This run uses the IHP SG13G2 PDK with a modified .lib file. The gates' delay, capacitance and power values were changed, so the results differ from those of the original IHP SG13G2. The other PDK files (.lef, .gds, wire RC) are unchanged.

### src/rtl/lfsr_param.sv
// Parameterised LFSR with Fibonacci/Galois step, seed-return period measurement
// and an all-zero lockup state that only reset or a nonzero load can leave.
module lfsr_param #(
  parameter int unsigned      WIDTH = 16,
  parameter logic [WIDTH-1:0] TAPS  = WIDTH'(16'hB400),
  parameter logic [WIDTH-1:0] SEED  = WIDTH'(16'hACE1)
) (
  input  logic             clk,
  input  logic             rst,
  input  logic             en,
  input  logic             load,
  input  logic [WIDTH-1:0] seed_in,
  input  logic             mode_in,
  output logic [WIDTH-1:0] state_out,
  output logic             out,
  output logic             valid,
  output logic             period_done,
  output logic [WIDTH-1:0] period_len,
  output logic             lockup
);

  typedef enum logic {
    RUN  = 1'b0,
    LOCK = 1'b1
  } fsm_e;

  fsm_e             r_fsm;
  fsm_e             w_fsm_nxt;
  logic [WIDTH-1:0] r_state;
  logic [WIDTH-1:0] r_seed;
  logic             r_mode;
  logic [WIDTH-1:0] r_count;
  logic [WIDTH-1:0] r_plen;
  logic             r_valid;
  logic             r_pd;
  logic             r_lockup;

  logic [WIDTH-1:0] w_fib;
  logic [WIDTH-1:0] w_gal;
  logic [WIDTH-1:0] w_step;
  logic [WIDTH-1:0] w_state_nxt;
  logic [WIDTH-1:0] w_seed_nxt;
  logic             w_mode_nxt;
  logic [WIDTH-1:0] w_count_nxt;
  logic [WIDTH-1:0] w_plen_nxt;
  logic             w_valid_nxt;
  logic             w_pd_nxt;
  logic             w_lockup_nxt;

  // One-step successors for both feedback structures; mode_q selects which is used.
  always_comb begin
    w_fib  = {r_state[WIDTH-2:0], ^(r_state & TAPS)};
    w_gal  = {r_state[WIDTH-2:0], 1'b0} ^ (r_state[WIDTH-1] ? TAPS : '0);
    w_step = r_mode ? w_gal : w_fib;
  end

  // Next-state and output decode: load beats en, and en is ignored in LOCK.
  always_comb begin
    w_fsm_nxt   = r_fsm;
    w_state_nxt = r_state;
    w_seed_nxt  = r_seed;
    w_mode_nxt  = r_mode;
    w_count_nxt = r_count;
    w_plen_nxt  = r_plen;
    w_valid_nxt = 1'b0;
    w_pd_nxt    = 1'b0;

    if (load) begin
      if (seed_in != '0) begin
        w_state_nxt = seed_in;
        w_seed_nxt  = seed_in;
        w_mode_nxt  = mode_in;
        w_count_nxt = '0;
        w_fsm_nxt   = RUN;
      end else begin
        w_state_nxt = '0;
        w_fsm_nxt   = LOCK;
      end
    end else if (en && (r_fsm == RUN)) begin
      w_state_nxt = w_step;
      w_valid_nxt = 1'b1;
      if (w_step == r_seed) begin
        w_plen_nxt  = r_count + WIDTH'(1);
        w_count_nxt = '0;
        w_pd_nxt    = 1'b1;
      end else begin
        w_count_nxt = r_count + WIDTH'(1);
      end
    end

    w_lockup_nxt = (w_fsm_nxt == LOCK);
  end

  always_ff @(posedge clk) begin
    if (rst) begin
      r_fsm    <= RUN;
      r_state  <= SEED;
      r_seed   <= SEED;
      r_mode   <= 1'b0;
      r_count  <= '0;
      r_plen   <= '0;
      r_valid  <= 1'b0;
      r_pd     <= 1'b0;
      r_lockup <= 1'b0;
    end else begin
      r_fsm    <= w_fsm_nxt;
      r_state  <= w_state_nxt;
      r_seed   <= w_seed_nxt;
      r_mode   <= w_mode_nxt;
      r_count  <= w_count_nxt;
      r_plen   <= w_plen_nxt;
      r_valid  <= w_valid_nxt;
      r_pd     <= w_pd_nxt;
      r_lockup <= w_lockup_nxt;
    end
  end

  assign state_out   = r_state;
  assign out         = r_state[WIDTH-1];
  assign valid       = r_valid;
  assign period_done = r_pd;
  assign period_len  = r_plen;
  assign lockup      = r_lockup;

endmodule

### config.mk
export PLATFORM = ihp-sg13g2
export DESIGN_NAME = lfsr_param
export DESIGN_NICKNAME = d
export VERILOG_FILES = /design/src/rtl/lfsr_param.sv
export SDC_FILE = /design/constraint.sdc
export NUM_CORES = 1
export LEC_CHECK = 0
export BUFFER_PORTS_ARGS = -buffer_cell sg13g2_buf_2
export CAP_MARGIN = 20
export CORE_MARGIN = 18
export CORE_UTILIZATION = 55
export CTS_CLUSTER_DIAMETER = 60
export DETAILED_ROUTE_END_ITERATION = 6
export LIB_FILES = /design/modified/sg13g2_stdcell_typ_1p20V_25C.lib
export PLACE_DENSITY = 0.76
export SETUP_SLACK_MARGIN = 0.15
export SYNTH_ARGS = -nofsm -noshare
export SYNTH_HDL_FRONTEND = slang
export SYNTH_SLANG_ARGS = --single-unit
### constraint.sdc
create_clock -name clk -period 2.3 [get_ports clk]
set_input_delay 0.345 -clock clk [delete_from_list [all_inputs] [get_ports clk]]
set_output_delay 0.345 -clock clk [all_outputs]
set_load 0.03 [all_outputs]
### ihp-sg13g2_excerpts/config.mk
# Excerpt of ihp-sg13g2/config.mk
# A value set with ?= is a default, which the design's own settings replace.
export DONT_USE_CELLS += \
sg13g2_lgcp_1 \
sg13g2_sighold \
sg13g2_slgcp_1 \
sg13g2_dfrbp_2
export CORE_MARGIN ?= 17.5
export PLACE_DENSITY ?= 0.65
export MIN_ROUTING_LAYER    ?= Metal2
export MAX_ROUTING_LAYER    ?= Metal5
### ihp-sg13g2_excerpts/tech.lef
# Excerpt of ihp-sg13g2/lef/sg13g2_tech.lef
LAYER Metal2
  TYPE ROUTING ;
  DIRECTION VERTICAL ;
  PITCH 0.48 ;
  WIDTH 0.20 ;
END Metal2
LAYER Metal3
  TYPE ROUTING ;
  DIRECTION HORIZONTAL ;
  PITCH 0.42 ;
  WIDTH 0.20 ;
END Metal3
LAYER Metal4
  TYPE ROUTING ;
  DIRECTION VERTICAL ;
  PITCH 0.48 ;
  WIDTH 0.20 ;
END Metal4
LAYER Metal5
  TYPE ROUTING ;
  DIRECTION HORIZONTAL ;
  PITCH 0.42 ;
  WIDTH 0.20 ;
END Metal5
# Excerpt of ihp-sg13g2/lef/sg13g2_stdcell.lef
SITE CoreSite
  CLASS CORE ;
  SIZE 0.48 BY 3.78 ;
END CoreSite
### ihp-sg13g2_excerpts/setRC.tcl
# Excerpt of ihp-sg13g2/setRC.tcl
# kohm/um and pF/um, for estimates until the routed wires are extracted.
set_layer_rc -layer Metal2 -resistance 2.53519E-03 -capacitance 1.69121E-04
set_layer_rc -layer Metal3 -resistance 1.54329E-03 -capacitance 1.82832E-04
set_layer_rc -layer Metal4 -resistance 6.31424E-04 -capacitance 1.66454E-04
set_layer_rc -layer Metal5 -resistance 6.84051E-04 -capacitance 8.57431E-05
set_wire_rc -signal -resistance 2.07259E-03 -capacitance 1.73072E-04
set_wire_rc -clock -resistance 2.48603E-03 -capacitance 1.44812E-04
### ihp-sg13g2_excerpts/modified/cells.lib
/* modified .lib: these are not the original PDK's values */
/* An excerpt, not the whole library; the values are the modified ones that the flow read. It holds,
   for a selection of cell families, the type with the most total area after synthesis of the first
   run. Some cells of the worst setup path after layout of the first run are included. Delay tables
   are given for some arcs of that path, cut to the rows and columns near its slews and loads. Of an
   arc's conditions, only those that set its delay on the path are kept. Further tables are
   examples, with their first few index points only. Everything else is left out. */
/* /design/modified/sg13g2_stdcell_typ_1p20V_25C.lib (modified) */
library (sg13g2_stdcell_typ_1p20V_25C) {
  delay_model : table_lookup;
  capacitive_load_unit (1,pf);
  leakage_power_unit : "1pW";
  time_unit : "1ns";
  voltage_unit : "1V";
  nom_voltage : 1.2;
  power_lut_template (POWER_7x7ds1) {
    variable_1 : input_transition_time;
    variable_2 : total_output_net_capacitance;
  }
  lu_table_template (TIMING_DELAY_7x7ds1) {
    variable_1 : input_net_transition;
    variable_2 : total_output_net_capacitance;
  }
  power_lut_template (passive_POWER_7x1ds1) {
    variable_1 : input_transition_time;
  }
  cell (sg13g2_a21oi_1) {
    area : 9.072;
    pin (Y) {
      direction : "output";
      function : "!((A1*A2)+B1)";
      timing () {
        related_pin : "A2";
        timing_sense : negative_unate;
        timing_type : combinational;
        cell_fall (TIMING_DELAY_7x7ds1) {
          index_1 ("0.174, 0.3294");
          index_2 ("0.001, 0.0234");
          values ( \
            "0.0877977, 0.199606", \
            "0.113075, 0.250807" \
          );
        }
      }
    }
    pin (A1) {
      direction : "input";
      capacitance : 0.00319476;
      rise_capacitance : 0.00316508;
      fall_capacitance : 0.00322444;
    }
    pin (A2) {
      direction : "input";
      capacitance : 0.00323246;
      rise_capacitance : 0.00328157;
      fall_capacitance : 0.00318335;
    }
    pin (B1) {
      direction : "input";
      capacitance : 0.00305099;
      rise_capacitance : 0.00312573;
      fall_capacitance : 0.00297626;
    }
  }
  cell (sg13g2_a221oi_1) {
    area : 14.5152;
    cell_leakage_power : 97.8707;
    pin (Y) {
      direction : "output";
      function : "!((A1*A2)+(B1*B2)+C1)";
      internal_power () {
        related_pin : "C1";
        rise_power (POWER_7x7ds1) {
          index_1 ("0.0186, 0.0966");
          index_2 ("0.001, 0.0234, 0.039");
          values ( \
            "0.00360437, 0.00390657, 0.00390758", \
            "0.00346579, 0.00367544, 0.00370889" \
          );
        }
      }
    }
    pin (A1) {
      direction : "input";
      capacitance : 0.00314454;
      rise_capacitance : 0.00311773;
      fall_capacitance : 0.00317136;
    }
    pin (A2) {
      direction : "input";
      capacitance : 0.00318262;
      rise_capacitance : 0.00323381;
      fall_capacitance : 0.00313144;
    }
    pin (B1) {
      direction : "input";
      capacitance : 0.0031;
      rise_capacitance : 0.00309118;
      fall_capacitance : 0.00310882;
    }
    pin (B2) {
      direction : "input";
      capacitance : 0.00320183;
      rise_capacitance : 0.00327036;
      fall_capacitance : 0.0031333;
    }
    pin (C1) {
      direction : "input";
      capacitance : 0.00302725;
      rise_capacitance : 0.00310937;
      fall_capacitance : 0.00294514;
    }
  }
  cell (sg13g2_and4_1) {
    area : 14.5152;
    cell_leakage_power : 109.374;
    pin (X) {
      direction : "output";
      function : "(A*B*C*D)";
    }
    pin (A) {
      direction : "input";
      capacitance : 0.00319919;
      rise_capacitance : 0.00318114;
      fall_capacitance : 0.00321724;
    }
    pin (B) {
      direction : "input";
      capacitance : 0.00336932;
      rise_capacitance : 0.00341585;
      fall_capacitance : 0.00332277;
    }
    pin (C) {
      direction : "input";
      capacitance : 0.00336311;
      rise_capacitance : 0.00342221;
      fall_capacitance : 0.003304;
    }
    pin (D) {
      direction : "input";
      capacitance : 0.00337385;
      rise_capacitance : 0.0034457;
      fall_capacitance : 0.00330199;
    }
  }
  cell (sg13g2_and4_2) {
    area : 16.3296;
    pin (X) {
      direction : "output";
      function : "(A*B*C*D)";
      timing () {
        related_pin : "A";
        timing_sense : positive_unate;
        timing_type : combinational;
        cell_rise (TIMING_DELAY_7x7ds1) {
          index_1 ("0.174, 0.3294");
          index_2 ("0.001, 0.0468, 0.078");
          values ( \
            "0.232897, 0.34846, 0.403176", \
            "0.283989, 0.40284, 0.457821" \
          );
        }
      }
    }
    pin (A) {
      direction : "input";
      capacitance : 0.00320445;
      rise_capacitance : 0.00319268;
      fall_capacitance : 0.00321624;
    }
    pin (B) {
      direction : "input";
      capacitance : 0.00336498;
      rise_capacitance : 0.00341782;
      fall_capacitance : 0.00331216;
    }
    pin (C) {
      direction : "input";
      capacitance : 0.00336203;
      rise_capacitance : 0.00342737;
      fall_capacitance : 0.00329669;
    }
    pin (D) {
      direction : "input";
      capacitance : 0.00337109;
      rise_capacitance : 0.00344913;
      fall_capacitance : 0.00329304;
    }
  }
  cell (sg13g2_buf_1) {
    area : 7.2576;
    cell_leakage_power : 82.7377;
    pin (X) {
      direction : "output";
      function : "A";
    }
    pin (A) {
      direction : "input";
      capacitance : 0.0024671;
      rise_capacitance : 0.00249908;
      fall_capacitance : 0.00243511;
    }
  }
  cell (sg13g2_buf_2) {
    area : 9.072;
    pin (X) {
      direction : "output";
      function : "A";
      timing () {
        related_pin : "A";
        timing_sense : positive_unate;
        timing_type : combinational;
        cell_rise (TIMING_DELAY_7x7ds1) {
          index_1 ("0.0186, 0.0966, 0.174");
          index_2 ("0.001, 0.0468, 0.078");
          values ( \
            "0.0756922, 0.170373, 0.229455", \
            "0.126236, 0.222376, 0.281394", \
            "0.15894, 0.257079, 0.316188" \
          );
        }
      }
    }
    pin (A) {
      direction : "input";
      capacitance : 0.00285499;
      rise_capacitance : 0.00290267;
      fall_capacitance : 0.00280732;
    }
  }
  cell (sg13g2_dfrbpq_1) {
    area : 48.9888;
    cell_leakage_power : 398.202;
    pin (Q) {
      direction : "output";
      function : "IQ";
      timing () {
        related_pin : "CLK";
        timing_sense : non_unate;
        timing_type : rising_edge;
        cell_rise (TIMING_DELAY_7x7ds1) {
          index_1 ("0.0186, 0.0966, 0.174");
          index_2 ("0.0234, 0.039, 0.0648");
          values ( \
            "0.194969, 0.233087, 0.296333", \
            "0.228538, 0.266758, 0.329688", \
            "0.25102, 0.28923, 0.352151" \
          );
        }
      }
    }
    pin (CLK) {
      direction : "input";
      capacitance : 0.00368367;
      rise_capacitance : 0.00394924;
      fall_capacitance : 0.00337385;
      internal_power () {
        rise_power (passive_POWER_7x1ds1) {
          index_1 ("0.0186, 0.0966");
          values ( \
            "0.010384, 0.0100209" \
          );
        }
      }
    }
    pin (D) {
      direction : "input";
      capacitance : 0.00188809;
      rise_capacitance : 0.00187467;
      fall_capacitance : 0.00190153;
    }
    pin (RESET_B) {
      direction : "input";
      capacitance : 0.00676526;
      rise_capacitance : 0.00677846;
      fall_capacitance : 0.00675425;
    }
    ff (IQ,IQN) {
      clear : "RESET_B'";
      clocked_on : "CLK";
      next_state : "D";
    }
  }
  cell (sg13g2_inv_1) {
    area : 5.4432;
    cell_leakage_power : 80.6441;
    pin (Y) {
      direction : "output";
      function : "!(A)";
      timing () {
        related_pin : "A";
        timing_sense : negative_unate;
        timing_type : combinational;
        cell_rise (TIMING_DELAY_7x7ds1) {
          index_1 ("0.0186, 0.0966");
          index_2 ("0.001, 0.0234");
          values ( \
            "0.020976, 0.0865948", \
            "0.0406301, 0.129927" \
          );
        }
      }
    }
    pin (A) {
      direction : "input";
      capacitance : 0.00312552;
      rise_capacitance : 0.00318193;
      fall_capacitance : 0.00306912;
    }
  }
  cell (sg13g2_mux2_1) {
    area : 18.144;
    cell_leakage_power : 211.852;
    pin (X) {
      direction : "output";
      function : "(!S*A0)+(S*A1)";
      timing () {
        related_pin : "A0";
        timing_sense : positive_unate;
        timing_type : combinational;
        cell_rise (TIMING_DELAY_7x7ds1) {
          index_1 ("0.0186, 0.0966, 0.174");
          index_2 ("0.001, 0.0234");
          values ( \
            "0.0583219, 0.110455", \
            "0.0845385, 0.136917", \
            "0.102379, 0.155416" \
          );
        }
      }
    }
    pin (A0) {
      direction : "input";
      capacitance : 0.00392058;
      rise_capacitance : 0.00398044;
      fall_capacitance : 0.00386069;
    }
    pin (A1) {
      direction : "input";
      capacitance : 0.0040673;
      rise_capacitance : 0.00412693;
      fall_capacitance : 0.00400767;
    }
    pin (S) {
      direction : "input";
      capacitance : 0.00712094;
      rise_capacitance : 0.00718619;
      fall_capacitance : 0.00705568;
    }
  }
  cell (sg13g2_nand2_1) {
    area : 7.2576;
    cell_leakage_power : 97.4947;
    pin (Y) {
      direction : "output";
      function : "!(A*B)";
      timing () {
        related_pin : "A";
        timing_sense : negative_unate;
        timing_type : combinational;
        cell_fall (TIMING_DELAY_7x7ds1) {
          index_1 ("0.0966, 0.174");
          index_2 ("0.001, 0.0234");
          values ( \
            "0.0629881, 0.197063", \
            "0.0782695, 0.239426" \
          );
        }
      }
      internal_power () {
        related_pin : "B";
        rise_power (POWER_7x7ds1) {
          index_1 ("0.0186, 0.0966");
          index_2 ("0.001, 0.0234, 0.039");
          values ( \
            "0.00159206, 0.00171248, 0.00169234", \
            "0.00146756, 0.00160138, 0.00160562" \
          );
        }
      }
    }
    pin (A) {
      direction : "input";
      capacitance : 0.00401144;
      rise_capacitance : 0.00406942;
      fall_capacitance : 0.00395347;
    }
    pin (B) {
      direction : "input";
      capacitance : 0.00413959;
      rise_capacitance : 0.00430348;
      fall_capacitance : 0.00397568;
    }
  }
  cell (sg13g2_nor3_1) {
    area : 9.072;
    cell_leakage_power : 121.708;
    pin (Y) {
      direction : "output";
      function : "!(A+B+C)";
      timing () {
        related_pin : "B";
        timing_sense : negative_unate;
        timing_type : combinational;
        cell_rise (TIMING_DELAY_7x7ds1) {
          index_1 ("0.0186, 0.0966, 0.174");
          index_2 ("0.001, 0.0234");
          values ( \
            "0.0634826, 0.240447", \
            "0.0858698, 0.266016", \
            "0.100056, 0.289368" \
          );
        }
      }
    }
    pin (A) {
      direction : "input";
      capacitance : 0.00370351;
      rise_capacitance : 0.00365326;
      fall_capacitance : 0.00375374;
    }
    pin (B) {
      direction : "input";
      capacitance : 0.00371738;
      rise_capacitance : 0.00370556;
      fall_capacitance : 0.00372921;
    }
    pin (C) {
      direction : "input";
      capacitance : 0.00356547;
      rise_capacitance : 0.0036607;
      fall_capacitance : 0.00347025;
    }
  }
  cell (sg13g2_o21ai_1) {
    area : 9.072;
    cell_leakage_power : 143.103;
    pin (Y) {
      direction : "output";
      function : "!((A1+A2)*B1)";
      timing () {
        related_pin : "B1";
        timing_sense : negative_unate;
        timing_type : combinational;
        when : "(!A1 * A2)";
        cell_rise (TIMING_DELAY_7x7ds1) {
          index_1 ("0.0186, 0.0966, 0.174");
          index_2 ("0.001, 0.0234");
          values ( \
            "0.0262113, 0.103863", \
            "0.049992, 0.147256", \
            "0.0625123, 0.18345" \
          );
        }
      }
    }
    pin (A1) {
      direction : "input";
      capacitance : 0.00441673;
      rise_capacitance : 0.00453808;
      fall_capacitance : 0.00429539;
    }
    pin (A2) {
      direction : "input";
      capacitance : 0.00437619;
      rise_capacitance : 0.00462108;
      fall_capacitance : 0.00413129;
    }
    pin (B1) {
      direction : "input";
      capacitance : 0.00420462;
      rise_capacitance : 0.0043225;
      fall_capacitance : 0.00408673;
    }
  }
  cell (sg13g2_or2_1) {
    area : 9.072;
    cell_leakage_power : 140.172;
    pin (X) {
      direction : "output";
      function : "(A+B)";
    }
    pin (A) {
      direction : "input";
      capacitance : 0.00298719;
      rise_capacitance : 0.00297575;
      fall_capacitance : 0.00299861;
    }
    pin (B) {
      direction : "input";
      capacitance : 0.00277952;
      rise_capacitance : 0.00284224;
      fall_capacitance : 0.00271678;
    }
  }
  cell (sg13g2_or4_1) {
    area : 14.5152;
    pin (X) {
      direction : "output";
      function : "(A+B+C+D)";
      timing () {
        related_pin : "A";
        timing_sense : positive_unate;
        timing_type : combinational;
        cell_fall (TIMING_DELAY_7x7ds1) {
          index_1 ("0.0966, 0.174");
          index_2 ("0.001, 0.0234");
          values ( \
            "0.289014, 0.40726", \
            "0.314703, 0.433801" \
          );
        }
      }
    }
    pin (A) {
      direction : "input";
      capacitance : 0.0031313;
      rise_capacitance : 0.00314723;
      fall_capacitance : 0.00311536;
    }
    pin (B) {
      direction : "input";
      capacitance : 0.00302155;
      rise_capacitance : 0.00306402;
      fall_capacitance : 0.00297909;
    }
    pin (C) {
      direction : "input";
      capacitance : 0.00298191;
      rise_capacitance : 0.0030436;
      fall_capacitance : 0.00292024;
    }
    pin (D) {
      direction : "input";
      capacitance : 0.00288257;
      rise_capacitance : 0.00300875;
      fall_capacitance : 0.00275639;
    }
  }
  cell (sg13g2_tiehi) {
    area : 7.2576;
    cell_leakage_power : 37.1623;
    pin (L_HI) {
      direction : "output";
      function : "1";
    }
  }
  cell (sg13g2_xnor2_1) {
    area : 14.5152;
    cell_leakage_power : 204.505;
    pin (Y) {
      direction : "output";
      function : "!(A^B)";
      timing () {
        related_pin : "A";
        timing_sense : non_unate;
        timing_type : combinational;
        cell_rise (TIMING_DELAY_7x7ds1) {
          index_1 ("0.0186, 0.0966, 0.174");
          index_2 ("0.001, 0.0234");
          values ( \
            "0.0620116, 0.212513", \
            "0.0934091, 0.249185", \
            "0.112914, 0.280858" \
          );
        }
      }
    }
    pin (A) {
      direction : "input";
      capacitance : 0.00601532;
      rise_capacitance : 0.00605083;
      fall_capacitance : 0.0059798;
    }
    pin (B) {
      direction : "input";
      capacitance : 0.00544449;
      rise_capacitance : 0.00546728;
      fall_capacitance : 0.0054217;
    }
  }
}
# results with the modified .lib
=== Cells and area after synthesis of the first run, for the excerpt's cell types ===
{| class="wikitable"
|+ Instances and area
! cell !! number !! area of all instances (um^2)
|-
| dfrbpq_1 || 68 || 3331.2
|-
| nand2_1 || 46 || 333.8
|-
| a221oi_1 || 22 || 319.3
|-
| a21oi_1 || 35 || 317.5
|-
| mux2_1 || 15 || 272.2
|-
| xnor2_1 || 17 || 246.8
|-
| buf_1 || 21 || 152.4
|-
| and4_1 || 10 || 145.2
|-
| o21ai_1 || 15 || 136.1
|-
| nor3_1 || 13 || 117.9
|-
| inv_1 || 13 || 70.8
|-
| or2_1 || 7 || 63.5
|-
| or4_1 || 4 || 58.1
|-
| buf_2 || 2 || 18.1
|-
| tiehi || 1 || 7.3
|-
| types not in the excerpt (22) || 98 || 1103.1
|-
| all cells || 387 || 6693.3
|}

=== Cell delays on the worst setup path of the routed design of the first run ===
With extracted wires. A load is pins plus wire; the timer also models wire resistance, so a delay can differ from the table's value at that load.

* Path kind: flip-flop to flip-flop
* Launch clock arrival: 0.4834 ns

{| class="wikitable"
|+ Arcs
! cell !! pins !! edges !! wire delay to the input (ns) !! input transition (ns) !! fanout !! load (pF) !! cell delay (ns) !! arrival at the output (ns)
|-
| dfrbpq_1 || CLK to Q || rise to rise || 0.0000 || 0.0517 || 7 || 0.0424 || 0.2552 || 0.7387
|-
| nand2_1 || A to Y || rise to fall || 0.0006 || 0.1557 || 3 || 0.0159 || 0.1776 || 0.9169
|-
| or4_1 || A to X || fall to fall || 0.0002 || 0.1466 || 1 || 0.0052 || 0.3277 || 1.2448
|-
| o21ai_1 || B1 to Y || fall to rise || 0.0000 || 0.0653 || 3 || 0.0189 || 0.1115 || 1.3564
|-
| and4_2 || A to X || rise to rise || 0.0004 || 0.2198 || 5 || 0.0327 || 0.3284 || 1.6851
|-
| buf_2 || A to X || rise to rise || 0.0003 || 0.1191 || 7 || 0.0327 || 0.2023 || 1.8877
|-
| buf_1 || A to X || rise to rise || 0.0006 || 0.1045 || 8 || 0.0368 || 0.2546 || 2.1430
|-
| a21oi_1 || A2 to Y || rise to fall || 0.0006 || 0.2099 || 1 || 0.0052 || 0.1157 || 2.2593
|-
| nor3_1 || B to Y || fall to rise || 0.0000 || 0.0772 || 1 || 0.0051 || 0.1130 || 2.3723
|}

* Data arrival time: 2.3724 ns
* Data required time: 2.6661 ns
* Slack: 0.2937 ns

# results with the modified .lib
==> results of run 1 <==
[Yosys cell counts (all sizes together) (5+ instances only)]
library cell,n
o21ai,15
nand2,47
dfrbpq,68
a21oi,35
nor4,7
and4,10
nand2b,21
a21o,15
buf,27
a221oi,22
nor2b,5
nand3,6
or2,8
inv,13
mux2,16
xnor2,17
and3,5
nand4,10
xor2,6
nor3,13
nor2,8
[per-layer routing]
layer / global-route usage, % / routed length (um) / vias up / part of all wire, %
Metal3: 13.6 / 5970 / 101 / 46
Metal5: 0 / 0 / - / 0
Metal1: - / - / 1673 / -
Metal2: 21.8 / 6690 / 1449 / 51
Metal4: 0.195 / 451 / 0 / 3.4
[layout make-up]
cell class	instances	area (sq um)
clock buffers	29	566
fillers	537	3380
inverters	13	70.8
multi-input cells	278	3040
flip-flops and latches	68	3330
tie cells	68	494
repair buffers	89	755
[cell families after synthesis]
kind of cell | count (synthesis)
AND/OR/NAND/NOR | 151
multiplexers | 16
other | 1
XOR/XNOR | 23
buffers and inverters | 40
flip-flops | 68
AO/OA/AOI/OAI | 88
[sequential cells by signal, indices dropped and copies added, names as in the netlist]
signal       count
period_len      16
r_count         16
r_seed          16
state_out       16
lockup           1
period_done      1
r_mode           1
valid            1
[worst paths after layout]
path / end / slack (ns) / depth (start not counted)
worst max-delay path: period_len[13]$_SDFFE_PP0P_ / 0.29 / 8
worst min-delay path: state_out[8]$_SDFFE_PP0P_ / 0.09 / 3
worst max register to register: period_len[13]$_SDFFE_PP0P_ / 0.29 / 8
worst min register to register: period_len[9]$_SDFFE_PP0P_ / 0.27 / 2
[per-stage QoR]
step                      setup WS (ns)  area (sq um)  instances  utilization [%]
after floorplan                   0.641          7180        454                -
after global placement            0.353          7690        516             66.1
after detailed placement          0.330          7690        516             66.1
after CTS                         0.293          8250        545             70.9
after global routing              0.173          8260        545             71.0
final                             0.294          8260        545             71.0
[power by group through the flow]
stage	Sequential (mW)	Combinational [mW]	Clock (mW)
after global routing	1.55	0.248	1.10
after CTS	1.54	0.224	1.04
after global placement	1.57	0.220	0
after detailed placement	1.57	0.223	0
after floorplan	1.58	0.147	0
final	1.55	0.227	1.02
[worst max-delay path, delay by kind of cell (launching register included)]
family	cells	cell delay, ns
AO/OA/AOI/OAI	2	0.23
buffers and inverters	2	0.45
flip-flops	1	0.26
AND/OR/NAND/NOR	4	0.95
==> flow_summary_export.csv, run 1 <==
group,metric,value,unit
yosys,avgSynthCellArea,17.3,sq um
outcome,status,"complete, but fails checks",
yosys,synth_cell_type_count,37,
placed_design,dp_hpwl,9.93,mm
cts,cts-root-buf,"buf_4",
timing,drv_fanout,1,
global_route,grt_first_pass_wirelength,21.1,mm
routing,ant_nets,0,
power_and_ir_drop,seqPwrFrac,55.3,%
yosys,synth_top_area_share,49.8,%
final_layout,layout-drive-gt1-share,18.2,%
worst_setup_path,crit_chain,"nand2_1, or4_1, o21ai_1, and4_2, buf_2, buf_1, a21oi_1, nor3_1",
power_and_ir_drop,p_sw,0.574,mW
timing,drv_slew,0,
min_path,min-delay-start,"seed_in[8]",
timing,finalClockSkew,0.00694,ns
power_and_ir_drop,leakage,186,nW
timing,min_period,2.01,ns
routing,firstDrtPassIters,4,
global_route,antenna_found_initial,0,
outcome,violations,"fanout limit",
timing,fin_tns_setup,0,ns
timing,finalSetupViolations,0,
yosys,synth.area.top_cells,"dfrbpq_1 (50%), nand2_1 (5.0%), a221oi_1 (4.8%), a21oi_1 (4.7%), mux2_1 (4.1%)",
floorplan,dieArea,21400,sq um
worst_setup_path,start_kind,"register",
floorplan,die_w,146,um
routing,via_per_inst,5.91,
yosys,synth_simple_gate_area_share,21.5,%
power_and_ir_drop,p_int,2.22,mW
worst_setup_path,critPathMaxStageDelay,0.33,ns
timing,rsz0062_at_grt,"no",
cts,htree_levels,4,
yosys,yosysSeqAreaShare,49.8,%
power_and_ir_drop,switching_share,20.5,%
cts,cts_resized,0,
worst_setup_path,slowest_stage,"or4_1",
timing,max_freq,498,MHz
worst_setup_path,r2r-start,"r_mode$_SDFFE_PP0P_",
flow_run,cap_violations,0,
timing,hold_violations,0,
worst_setup_path,path_class,"reg -> reg",
worst_setup_path,arrival,2.37,ns
min_path,hp-class,"in -> reg",
yosys,yosys-mux-area-fraction,4.36,%
yosys,ys.flop_type,"dfrbpq_1",
floorplan,io_pins,57,
cts,cts_tree,"done",
floorplan,fp-row-count,28,
cts,clkTransAtPathRegs,0.05,ns
placed_design,io_buffers,56,
floorplan,core_area,11600,sq um
routing,drc,0,
final_layout,diodes,0,
timing,max_slew_margin,82.1,%
routing,wl_per_cell,24.0,um
floorplan,die_y,146,um
final_layout,final_cell_mix,"dfrbpq_1 (68), tiehi (68), buf_2 (60)",
cts,cts_buffers,17,
floorplan,taps,0,
power_and_ir_drop,p_clk_share,36.6,%
cts,hold_buffers,0,
cts,cts_buffer_depth,2,
worst_setup_path,crit_path_end_kind,"register",
global_route,grt_overflow,0,
cts,worstSkewPairLatency,0.49,ns
cts,post-cts-setup-buffers,0,
global_route,grt_pass1_vias,3316,
worst_setup_path,critPathRequiredTime,2.67,ns
final_layout,area_growth,23.3,%
floorplan,initial_core_util,57.5,%
power_and_ir_drop,powerDensity,339,nW/um^2
power_and_ir_drop,power,2.80,mW
yosys,synth_compound_area_share,14.6,%
routing,vias,3223,
yosys,synth_xor_xnor_area_share,4.99,%
timing,fin_crit_sh,87.2,%
power_and_ir_drop,combPwrFrac,8.1,%
timing,tightest_slew,0.449,ns
yosys,synth-seq-cells,68,
timing,hold_slack,0.0889,ns
worst_setup_path,setup.worst_path.start,"r_mode$_SDFFE_PP0P_",
routing,totalWireLength,13.1,mm
placed_design,globalplace.congestion,0.501,
final_layout,final_nets,556,
power_and_ir_drop,peakVddDrop,4.31,mV
yosys,syn_area,6690,sq um
global_route,grt_max_degree,17,
yosys,synth_comb_area_leader,"simple AND/OR/NAND/NOR gates",
yosys,synth_warnings,1,
routing,drtIter0Drc,247,
yosys,syn_inst,387,
worst_setup_path,cp_max_fo,8,
yosys,synth_top_area_cell,"dfrbpq_1",
cts,cts.sinks,68,
global_route,grt_usage,8.65,%
No activity file was read; power rests on OpenSTA's default activity.
==> run 2, diff against run 1 <==
- ABC_AREA: not set -> 1
- PLACE_DENSITY: 0.76 -> 0.77
# results with the modified .lib
==> run 2 against run 1 <==
  * The run still ends with fanout limit unresolved
  * Clock skew decreased by 0.0016 ns
  * Final area decreased by 6.9%
  * Clock power about the same
  * Critical path type unchanged
==> flow_summary_export.csv, run 2 <==
group,metric,value,unit
outcome,status,"complete, but fails checks",
outcome,violations,"fanout limit",
final_layout,design_area,7680,sq um
yosys,synth_xor_xnor_area_share,6.96,%
worst_setup_path,crit_path_end_kind,"register",
timing,drv_fanout,1,
worst_setup_path,r2r-start,"r_count[0]$_SDFFE_PP0P_",
worst_setup_path,crit_top_cell,"nor4_2",
min_path,min-delay-start,"mode_in",
final_layout,final_common_cell,"nor2_1",
yosys,synth_top_area_cell,"dfrbpq_1",
yosys,synth.area.top_cells,"dfrbpq_1 (55%), nor2_1 (9.7%), a21oi_1 (5.1%), xnor2_1 (5.0%), inv_1 (4.2%)",
worst_setup_path,critPathMaxStageDelay,0.25,ns
worst_setup_path,arrival,2.31,ns
yosys,synth_cell_type_count,24,
timing,drv_slew,0,
min_path,hp-class,"in -> reg",
yosys,synth.most_common_cell,"nor2_1",
placed_design,globalplace.congestion,0.548,
global_route,grt_overflow,0,
power_and_ir_drop,leakage,161,nW
global_route,antenna_found_initial,0,
placed_design,io_buffers,56,
final_layout,final_nets,544,
floorplan,dieArea,19800,sq um
worst_setup_path,cp_max_fo,4,
yosys,synth-seq-cells,68,
yosys,synth_compound_area_share,11.4,%
yosys,ys.flop_type,"dfrbpq_1",
routing,wl_metal3,5.01,mm
routing,ant_nets,0,
yosys,synth_top_area_share,55.1,%
routing,vias,2884,
placed_design,dp_hpwl,8.89,mm
worst_setup_path,critPathRequiredTime,2.68,ns
floorplan,die_y,141,um
floorplan,io_pins,57,
global_route,grt_max_degree,17,
yosys,yosysSeqAreaShare,55.1,%
power_and_ir_drop,peakVddDrop,10.4,mV
yosys,synthTopCellsByCount,"nor2_1 (81), dfrbpq_1 (68), inv_1 (47)",
final_layout,area_growth,27.0,%
global_route,grt_first_pass_wirelength,18.6,mm
cts,cts_buffers,17,
cts,cts_resized,0,
timing,max_slew_margin,87.0,%
worst_setup_path,path_class,"reg -> reg",
yosys,synth_warnings,1,
cts,cts_tree,"done",
worst_setup_path,crit_chain,"nand2_2, nor4_2, nand3_1, nor4_2, nand2_2, nor4_2, xnor2_1, a21oi_1, nor2_1",
global_route,grt_pass1_vias,3031,
global_route,grt_usage,8.37,%
timing,hold_violations,0,
power_and_ir_drop,powerDensity,360,nW/um^2
routing,via_per_inst,5.41,
floorplan,taps,0,
worst_setup_path,reg2reg_slack,0.38,ns
worst_setup_path,setup.worst_path.start,"r_count[0]$_SDFFE_PP0P_",
cts,hold_buffers,0,
routing,firstDrtPassIters,4,
timing,min_period,1.92,ns
routing,wl_metal4,289,um
placed_design,place_area,7120,sq um
timing,fin_tns_setup,0,ns
cts,cts-root-buf,"buf_4",
floorplan,initial_core_util,56.9,%
timing,finalSetupViolations,0,
timing,fin_crit_sh,83.7,%
floorplan,die_w,141,um
cts,cts_buffer_depth,2,
yosys,synth_comb_area_leader,"simple AND/OR/NAND/NOR gates",
timing,finalClockSkew,0.00529,ns
timing,max_freq,520,MHz
timing,rsz0062_at_grt,"no",
final_layout,diodes,0,
cts,cts.sinks,68,
routing,drc,0,
cts,worstSkewPairLatency,0.49,ns
routing,totalWireLength,11.5,mm
routing,drt-metal2-wl,6.18,mm
yosys,syn_area,6050,sq um
final_layout,layout-drive-gt1-share,18.9,%
routing,drtIter0Drc,154,
yosys,avgSynthCellArea,16.3,sq um
worst_setup_path,slowest_stage,"nand3_1",
yosys,yosys-mux-area-fraction,0,%
final_layout,final_cell_mix,"nor2_1 (81), dfrbpq_1 (68), tiehi (68)",
timing,tightest_slew,0.327,ns
floorplan,fp-row-count,27,
floorplan,core_area,10600,sq um
yosys,synth_simple_gate_area_share,20.2,%
worst_setup_path,start_kind,"register",
cts,post-cts-setup-buffers,0,
routing,wl_per_cell,21.5,um
flow_run,cap_violations,0,
yosys,syn_inst,371,
cts,clkTransAtPathRegs,0.05,ns
cts,htree_levels,4,
run 2: cell types whose count changed after synthesis, sizes merged, moves of 12 or more:
cell,change
nand2,-36
nor2,+74
a22oi,+17
nand2b,-21
buf,-12
a21o,-15
inv,+35
a221oi,-15
mux2,-16
run 2: worst max-delay path: cells and delay by family (launching register included):
kind             cells  cell delay, ns
AO/OA/AOI/OAI        1            0.13
XOR/XNOR             1            0.24
flip-flops           1            0.21
AND/OR/NAND/NOR      7            1.24
run 2: metrics by stage:
stage,utilization (%),total power [mW],cells,setup WS [ns],hold WS [ns]
6_report,72.3,2.77,533,0.376,0.0528
5_1_grt,72.3,2.86,533,0.204,0.0181
4_1_cts,72.3,2.78,533,0.410,0.0452
3_5_place_dp,67.0,1.77,504,0.442,0.269
3_3_place_gp,67.0,1.77,504,0.457,0.268
2_1_floorplan,-,1.70,438,0.579,0.272
run 2: logic make-up after synthesis:
group,count (synthesis)
AOI/OAI and AO/OA,68
buffers and inverters,63
xor gates and xnor gates,29
other,1
and+or+nand+nor,142
DFF,68
run 2: worst paths after layout:
kind         cells past startpoint                           to
max reg2reg                      9     r_count[14]$_SDFFE_PP0P_
min                              3          r_mode$_SDFFE_PP0P_
min reg2reg                      2  period_len[13]$_SDFFE_PP0P_
max                              9     r_count[14]$_SDFFE_PP0P_
run 2: layer usage:
layer,global-route usage (%),part of all wire [%]
Metal4,0.166,2.5
Metal2,21.2,54
Metal5,0,0.10
Metal3,13.1,44
run 2: area by class of cell:
type | count | area (sq um)
Timing Repair Buffer | 81 | 695
Inverter | 48 | 267
Fill cell | 533 | 2950
Sequential cell | 68 | 3330
Multi-Input combinational cell | 239 | 2330
Tie cell | 68 | 494
Clock buffer | 29 | 566
run 2: power breakdown:
group          switching [mW]  total [mW]  internal, mW
clock                   0.395        1.02         0.620
combinational           0.136       0.205        0.0689
sequential             0.0288        1.55          1.52
==> run 3, diff against run 2 <==
- ABC_AREA: 1 -> 0
- PLACE_DENSITY: 0.77 -> 0.76
- clock period: 2.3 -> 1.8 ns (I/O delays scaled with it)
# results with the modified .lib
==> run 3 against run 2 <==
  * Global-route usage is 0.50 points higher
  * Maximum frequency grew 18%
  * Clock skew increased by 0.0031 ns
  * Highest routed layer unchanged
  * The run still ends with fanout limit unresolved
  * Sequential share of layout area decreased by 4.8 points
  * Combinational power grew 56%
  * Register-to-register slack got worse by 0.21 ns
  * First-iteration DRC count is 92% higher
  * Sequential cell count stayed put
  * Power grew 30%
  * Die area up 7.9%
  * Largest cell class unchanged
==> flow_summary_export.csv, run 3 (same netlist as run 1, synthesis figures left out) <==
group,metric,value,unit
final_layout,fin_cells,573,
routing,via_per_inst,5.85,
floorplan,io_pins,57,
cts,htree_levels,4,
routing,drt-metal2-wl,7.11,mm
global_route,grt_pass1_vias,3468,
power_and_ir_drop,peakVddDrop,5.79,mV
power_and_ir_drop,power,3.60,mW
routing,drc,0,
worst_setup_path,path_class,"reg -> reg",
routing,totalWireLength,13.8,mm
routing,wl_per_cell,24.0,um
worst_setup_path,critPathRequiredTime,2.18,ns
flow_run,cap_violations,0,
timing,drv_fanout,1,
outcome,status,"complete, but fails checks",
routing,firstDrtPassIters,4,
power_and_ir_drop,powerDensity,416,nW/um^2
final_layout,final_nets,584,
floorplan,taps,0,
timing,fin_tns_setup,0,ns
routing,wl_metal3,6.01,mm
timing,rsz0062_at_grt,"yes",
timing,drv_slew,0,
global_route,grt_usage,8.86,%
cts,worstSkewPairLatency,0.49,ns
routing,wl_metal4,614,um
worst_setup_path,start_kind,"register",
floorplan,core_area,11600,sq um
floorplan,fp-row-count,28,
global_route,grt_overflow,0,
floorplan,die_w,146,um
timing,max_freq,613,MHz
floorplan,initial_core_util,57.5,%
placed_design,dp_hpwl,10.1,mm
floorplan,dieArea,21400,sq um
final_layout,area_growth,29.4,%
min_path,hp-class,"in -> reg",
global_route,grt_max_degree,17,
cts,cts_buffer_depth,2,
worst_setup_path,cp_max_fo,6,
timing,finalClockSkew,0.00842,ns
worst_setup_path,arrival,2.02,ns
routing,top_layer_used,"Metal5",
global_route,antenna_found_initial,0,
placed_design,dp.cells,522,
cts,clkTransAtPathRegs,0.05,ns
final_layout,final_common_cell,"tiehi",
worst_setup_path,crit_path_end_kind,"register",
global_route,grt_first_pass_wirelength,21.5,mm
placed_design,io_buffers,56,
timing,min_period,1.63,ns
timing,max_slew_margin,82.7,%
routing,vias,3350,
cts,cts_buffers,17,
power_and_ir_drop,leakage,175,nW
timing,tightest_slew,0.434,ns
final_layout,diodes,0,
timing,fin_crit_sh,90.7,%
timing,finalSetupViolations,0,
final_layout,final_cell_mix,"tiehi (68), buf_2 (63), dfrbpq_1 (63)",
cts,cts.sinks,68,
outcome,violations,"fanout limit",
timing,hold_slack,0.0333,ns
final_layout,layout-drive-gt1-share,21.1,%
routing,ant_nets,0,
final_layout,final_core_util,74.5,%
cts,cts-root-buf,"buf_4",
routing,drtIter0Drc,296,
floorplan,die_y,146,um
timing,hold_violations,0,
placed_design,globalplace.congestion,0.502,
cts,cts_tree,"done",
==> run 3: metrics by stage <==
| step | setup WS (ns) | area [sq um] |
|---|---|---|
| floorplan | 0.179 | 7190 |
| global placement | 0.0905 | 7800 |
| finish | 0.167 | 8660 |
| detailed placement | 0.0579 | 7800 |
| CTS | 0.132 | 8460 |
| global route | 0.0626 | 8660 |
==> run 3: path summary, 6_finish.rpt <==
path / slack (ns) / cells past startpoint / from / to
worst min register to register: 0.27 / 2 / period_len[7]$_SDFFE_PP0P_ / period_len[7]$_SDFFE_PP0P_
worst max register to register: 0.17 / 8 / state_out[11]$_SDFFE_PP1P_ / period_len[3]$_SDFFE_PP0P_
worst min-delay path: 0.03 / 3 / seed_in[2] / state_out[2]$_SDFFE_PP0P_
worst max-delay path: 0.17 / 8 / state_out[11]$_SDFFE_PP1P_ / period_len[3]$_SDFFE_PP0P_
==> run 3: repair_timing <==
action | 4_1_cts | 5_1_grt
gates resized for setup | 4 | 14
setup endpoints to repair | 9 | 40
cloned | 0 | 0
hold endpoints to repair | 3 | 6
hold buffers | 2 | 4
pin swaps | 9 | 9
setup buffers | 6 | 10
==> run 3: final cells by class <==
class,instances,area [sq um]
Clock buffer,29,566
Fill cell,514,2970
Inverter,13,70.8
Multi-Input combinational cell,278,3080
Sequential cell,68,3340
Tie cell,68,494
Timing Repair Buffer,117,1110
==> run 3: where the power goes <==
part / internal (mW) / switching, mW / total [mW]
combinational: 0.127 / 0.192 / 0.319
sequential: 1.94 / 0.0357 / 1.97
clock: 0.792 / 0.514 / 1.31
==> run 3: worst max-delay path, stage by stage (launching register included) <==
cell and delay (ns):
dfrbpq_1 0.22, xor2_1 0.19, o21ai_1 0.13, nor4_2 0.18, and4_2 0.29, buf_8 0.14
buf_2 0.12, and4_1 0.21, nor3_1 0.04
==> run 3: metal layers <==
layer	vias up	track usage (%)
Metal5	-	0
Metal4	2	0.260
Metal3	107	13.6
Metal2	1509	22.8
Metal1	1732	-
